[src/rtl/fetch_unit_pkg.sv]
// Shared CPU definitions used by the fetch stage.
// Holds the fetch FSM encoding and the instruction-size constant.
package fetch_unit_pkg;

    typedef enum logic [1:0] {
        FS_IDLE  = 2'd0,
        FS_FETCH = 2'd1,
        FS_VALID = 2'd2,
        FS_ERROR = 2'd3
    } fetch_state_e;

    localparam logic [31:0] INSTR_SIZE = 32'd4;

    function automatic logic is_word_aligned(input logic [31:0] addr);
        return (addr[1:0] == 2'b00);
    endfunction

endpackage

[src/rtl/fetch_unit.sv]
// Instruction fetch: owns the PC, issues one memory read per
// instruction and presents the word to decode via valid/ready.
module fetch_unit
    import fetch_unit_pkg::*;
#(
    parameter logic [31:0] RESET_PC = 32'h0000_0000
) (
    input  logic        clk,
    input  logic        rst_n,
    input  logic [31:0] next_pc,
    output logic [31:0] pc,
    output logic [31:0] pc_plus,
    output logic        imem_req,
    output logic [31:0] imem_addr,
    input  logic        imem_ack,
    input  logic [31:0] imem_rdata,
    output logic [31:0] instr,
    output logic        instr_valid,
    input  logic        instr_ready,
    output logic        fetch_err,
    output logic [31:0] fetch_count
);

    fetch_state_e state_q, state_d;
    logic [31:0]  pc_q, pc_d;
    logic [31:0]  instr_q, instr_d;
    logic [31:0]  count_q, count_d;
    logic         xfer;

    assign xfer = (state_q == FS_VALID) && instr_ready;

    // Next-state, PC, instruction and counter updates.
    always_comb begin
        state_d = state_q;
        pc_d    = pc_q;
        instr_d = instr_q;
        count_d = count_q;
        unique case (state_q)
            FS_IDLE: begin
                state_d = FS_FETCH;
            end
            FS_FETCH: begin
                if (imem_ack) begin
                    instr_d = imem_rdata;
                    state_d = FS_VALID;
                end
            end
            FS_VALID: begin
                if (xfer) begin
                    pc_d    = next_pc;
                    count_d = count_q + 32'd1;
                    if (is_word_aligned(next_pc)) begin
                        state_d = FS_FETCH;
                    end else begin
                        state_d = FS_ERROR;
                    end
                end
            end
            FS_ERROR: begin
                state_d = FS_ERROR;
            end
            default: begin
                state_d = FS_IDLE;
            end
        endcase
    end

    // FSM and PC registers; reset abandons any fetch in flight.
    always_ff @(posedge clk or negedge rst_n) begin
        if (!rst_n) begin
            state_q <= FS_IDLE;
            pc_q    <= RESET_PC;
            instr_q <= 32'd0;
            count_q <= 32'd0;
        end else begin
            state_q <= state_d;
            pc_q    <= pc_d;
            instr_q <= instr_d;
            count_q <= count_d;
        end
    end

    assign pc          = pc_q;
    assign pc_plus     = pc_q + INSTR_SIZE;
    assign imem_req    = (state_q == FS_FETCH);
    assign imem_addr   = pc_q;
    assign instr       = instr_q;
    assign instr_valid = (state_q == FS_VALID);
    assign fetch_err   = (state_q == FS_ERROR);
    assign fetch_count = count_q;

endmodule

[config.mk]
export PLATFORM = ihp-sg13g2
export DESIGN_NAME = fetch_unit
export DESIGN_NICKNAME = d
export VERILOG_FILES = /design/src/rtl/fetch_unit_pkg.sv /design/src/rtl/fetch_unit.sv
export SDC_FILE = /design/constraint.sdc
export NUM_CORES = 1
export LEC_CHECK = 0
export BUFFER_PORTS_ARGS = -buffer_cell sg13g2_buf_2
export CORE_MARGIN = 20
export CORE_UTILIZATION = 52
export CTS_BUF_LIST = sg13g2_buf_16
export CTS_CLUSTER_SIZE = 4
export DETAILED_ROUTE_END_ITERATION = 8
export GPL_ROUTABILITY_DRIVEN = 0
export PLACE_DENSITY_LB_ADDON = 0.12
export SYNTH_ARGS = -nofsm -noshare
export SYNTH_HDL_FRONTEND = slang
export SYNTH_SLANG_ARGS = --single-unit
[constraint.sdc]
create_clock -name clk -period 1.66 [get_ports clk]
set_clock_uncertainty 0.1 [all_clocks]
set_input_delay 0 -clock clk [delete_from_list [all_inputs] [get_ports clk]]
set_output_delay 0 -clock clk [all_outputs]
set_load 0.005 [all_outputs]
# Yosys cells after proc, flatten, opt, wreduce, memory -nomap -nowiden
# Index checks and enable logic that the tools add are counted.
[word_totals]
regBits = 98
input_bits = 68
output_inout_bits = 163
word_cells = 21
[op_classes]
addsub = 2
eq_ne = 5
muxes = 4
reduce_logical = 6
[op_table]
columns = ["operator", "count"]
rows = [
  ["32-bit by 1-bit adder with 32-bit output (second input constant)", 1],
  ["32-bit by 3-bit adder with 32-bit output (second input constant)", 1],
  ["2-bit case mux with 4 select lines", 1],
  ["2-bit 2-to-1 mux", 3],
  ["2-bit AND reduction", 3],
  ["2-bit equality test (second input constant)", 2],
  ["2-bit zero test", 2],
  ["2-bit by 1-bit != test with 1-bit output (second input constant)", 2],
  ["2-bit by 1-bit equality test with 1-bit output (second input constant)", 1],
  ["1-bit logical AND", 1],
]

# Depth between registers and ports, before layout
[depth]
ltp_word = 4
mapped_depth = 6
mapped_depth_nobuf = 5

# Worst setup path before layout
# No wires, ideal clock.
[synth_timing]
path_type = "register to register"
from = "register count_q[6], in the netlist fetch_count[6]"
to = "register count_q[23], in the netlist fetch_count[23]"
setup_ns = 0.124
arrival_ns = 0.934
required_ns = 1.436
path_slack_ns = 0.502
path_stages_with_launch = 6
n_path_buf = 1
period_less_slack_ns = 1.158
cell_sequence = "dfrbpq_1 -> nand3_1 -> or4_1 -> buf_1 -> nor4_1 -> xor2_1"
[synth_between]
elab_chain_cells = 1
[synth_lines]
columns = ["item", "line", "source"]
rows = [
  ["from (decl)", "fetch_unit.sv:27", "logic [31:0] count_q, count_d;"],
  ["from (signal assigned)", "fetch_unit.sv:79", "count_q <= count_d;"],
  ["32-bit by 1-bit adder with 32-bit output", "fetch_unit.sv:51", "count_d = count_q + 32'd1;"],
]
# Every way passes these cells.
# A chain may end at the register's enable or synchronous reset.

# Worst setup path in the final report
[layout_timing]
from = "register pc_q[12], in the netlist imem_addr[12]"
to = "output port pc_plus[28]"
[layout_between]
elab_chain_cells = 1
[layout_lines]
columns = ["item", "line", "source"]
rows = [
  ["from (decl)", "fetch_unit.sv:25", "logic [31:0] pc_q, pc_d;"],
  ["from (signal assigned)", "fetch_unit.sv:77", "pc_q <= pc_d;"],
  ["32-bit by 3-bit adder with 32-bit output", "fetch_unit.sv:84", "assign pc_plus = pc_q + INSTR_SIZE;"],
  ["to (decl)", "fetch_unit.sv:12", "output logic [31:0] pc_plus,"],
]
# Every way passes these cells.

==> summary.txt <==
Tap Count = 0
post-CTS setup buffer count = 0
Worst VDD drop = 0.0103 V
DIE AREA = 28100 µm²
die width = 168 µm
io pins = 231
fmax = 634 MHz
Clock Path Buffers = 2
PnR Total Power = 6120 µW
Max stage delay on crit path = 250 ps
Mapped Cells = 402
Post-Syn Nets = 470
CP max stage cell = dfrbpq_1
top-count cell post-synth = dfrbpq_1
CTS Sinks = 98
global-route usage over all layers = 10.4%
Tightest Pin Transition = 357 ps
crit path max fanout = 7
synthesis-stage register bit count = 98
routed wire length = 21.8 mm
Post-Place Setup Slack = 299 ps
input/output buffers = 230
outcome = finished, violations left
worst-case reg-to-reg path depth = 4
worst skew pair latency = 210 ps
worst r2r dst = state_q[1]
worst setup path endpoint = pc_plus[28]
R2R setup slack = 210 ps
die height = 168 µm
DRC = 0
ANT cells = 0
final worst slack = 81.6 ps
max-capacitance violation count = 0
Post-synth top cells = 98 x dfrbpq_1, 63 x mux2_1, 47 x buf_1
FF/Latch Area = 4800 µm²
area of the multi-input gates = 3180 µm²
post-detail-place hpwl = 16.0 mm
vias per inst = 5.54
Net count, final = 767
Starting Density = 53.5%
Startpoint Class = flop
routed length per instance = 30.7 µm
Critical Setup Path Class = flop to primary output
vias in the first global route = 4266
hold depth = 4
relative slew slack = 85.8%
Area Overhead vs Synth = 45.6%
TritonCTS clock tree = built
fillers = 585
post-synth top area share = 56.6%
syn avg cell area = 21.1 µm²
CTS H-Tree Depth = 4
CP delay by family, top = simple AND/OR/NAND/NOR gates
Most used DFF post-synth = dfrbpq_1
WP depth = 6
worst path cell trace = and3_1 > nand4_1 > buf_1 > nor4_1 > xor2_1 > buf_2
Worst EP arrival = 1480 ps
Warnings, synthesis = 1
RSZ-0062 raised after global routing = no
via count = 3942
P_leak = 0.344 µW
Post-Route Setup TNS = 0 ps
Worst EP required = 1560 ps
Worst-path clk slew = 20 ps
failing checks = fanout limit
total CTS buffers = 17
R2R Path Start = state_q[0]
crit share post-route = 95.1%
register area share after synthesis = 56.6%
initial antenna violation count = 0
max-fanout violation count = 1
pin count of the biggest net entering global routing = 17
GR Overflow Total = 0
Setup-failing EPs final = 0
Period minus WS final = 1580 ps
Hold Crit Class = input pin to flop
Slew Viols, Final = 0
endpoint type of the worst setup path = primary output
clock root buffer = buf_16
Worst Setup SP = imem_addr[12]
Core Rows = 33
TritonRoute pass-1 iters = 4
synth top area cells = dfrbpq_1 57%, mux2_1 13%, xnor2_1 7.4%
number of library cell types mapped by synthesis = 26
core area = 15900 µm²
crit path buf inv count = 2
proportion of layout cells with a drive suffix above 1 = 36.3%
Syn Std Cell Area = 8490 µm²
post-route ant nets = 0
Yosys top cell by area = dfrbpq_1
power per standard cell area = 495 nW/µm²
first-pass GRT wire length = 32.4 mm
Initial DRC Count = 148
Hold Vio Cnt, Final = 0
logic make-up (layout without fill, tap and decap cells):
| family | Yosys count | in the layout | synth area share [%] |
|---|---|---|---|
| AOI/OAI and AO/OA | 2 | 2 | 0.214 |
| muxes | 64 | 64 | 13.7 |
| buffers and inverters | 66 | 375 | 6.07 |
| and+or+nand+nor | 111 | 111 | 13.0 |
| DFF | 98 | 98 | 56.6 |
| xor gates and xnor gates | 61 | 61 | 10.4 |
worst min path at each step:
stage                    from        endpoint  slack [ps]
5_1_grt              imem_ack      state_q[0]          40
3_3_place_gp   imem_rdata[30]       instr[30]          90
6_report             imem_ack      state_q[0]          20
2_1_floorplan           rst_n  fetch_count[0]          -3
4_1_cts              imem_ack      state_q[0]          10
3_5_place_dp   imem_rdata[22]       instr[22]          90
state kept, by name, indices dropped and copies added, names as in the netlist:
register and count:
instr 32, state_q 2, imem_addr 32, fetch_count 32
report_power, final:
| part | internal, µW | switching [µW] |
|---|---|---|
| clock network | 1500 | 719 |
| logic | 304 | 179 |
| registers | 3330 | 77.2 |
worst reg2reg max path, stage by stage, from the launching register on:
cell	delay, ps
dfrbpq_1	200
nor4_1	190
dlygate4sd3_1	430
a21oi_1	40
dlygate4sd3_1	380
through the flow:
step / instances / util, % / hold WS, ps / area (µm²)
after CTS: 711 / 77.8 / 9.98 / 12300
final: 711 / 77.9 / 15.5 / 12400
after global placement: 612 / 65.5 / 88.0 / 10400
after detailed placement: 612 / 65.5 / 89.7 / 10400
after floorplan: 402 / - / -2.99 / 8490
after global routing: 711 / 77.9 / 37.5 / 12400
metal layers:
| layer | routed length (µm) | global-route usage, % |
|---|---|---|
| Metal2 | 12300 | 27.4 |
| Metal5 | 0 | 0 |
| Metal3 | 9290 | 15.4 |
| Metal4 | 236 | 0.0485 |
placed cells by master (no fill, tap or decap), drive strengths merged:
cell type,count
a21oi,2
and2,5
and3,7
and4,8
buf,285
dfrbpq,98
dlygate4sd3,68
inv,22
mux2,64
nand2,18
nand2b,1
nand3,26
nand4,18
nor2,4
nor2b,2
nor3,10
nor4,10
or2,1
or4,1
xnor2,43
xor2,18
repair_timing:
| action | CTS | global route |
|---|---|---|
| gates resized for setup | 0 | 1 |
| hold endpoints to repair | 73 | 0 |
| hold buffers | 68 | 0 |
| setup endpoints to repair | 0 | 1 |
layout make-up:
type | instances | area share [%]
repair buffers | 336 | 28.2
inverters | 8 | 0.367
flip-flops and latches | 98 | 38.8
multi-input cells | 238 | 25.7
clock buffers | 17 | 6.24
clock inverters | 14 | 0.617
Note: power is estimated with default switching activity, not from simulation.
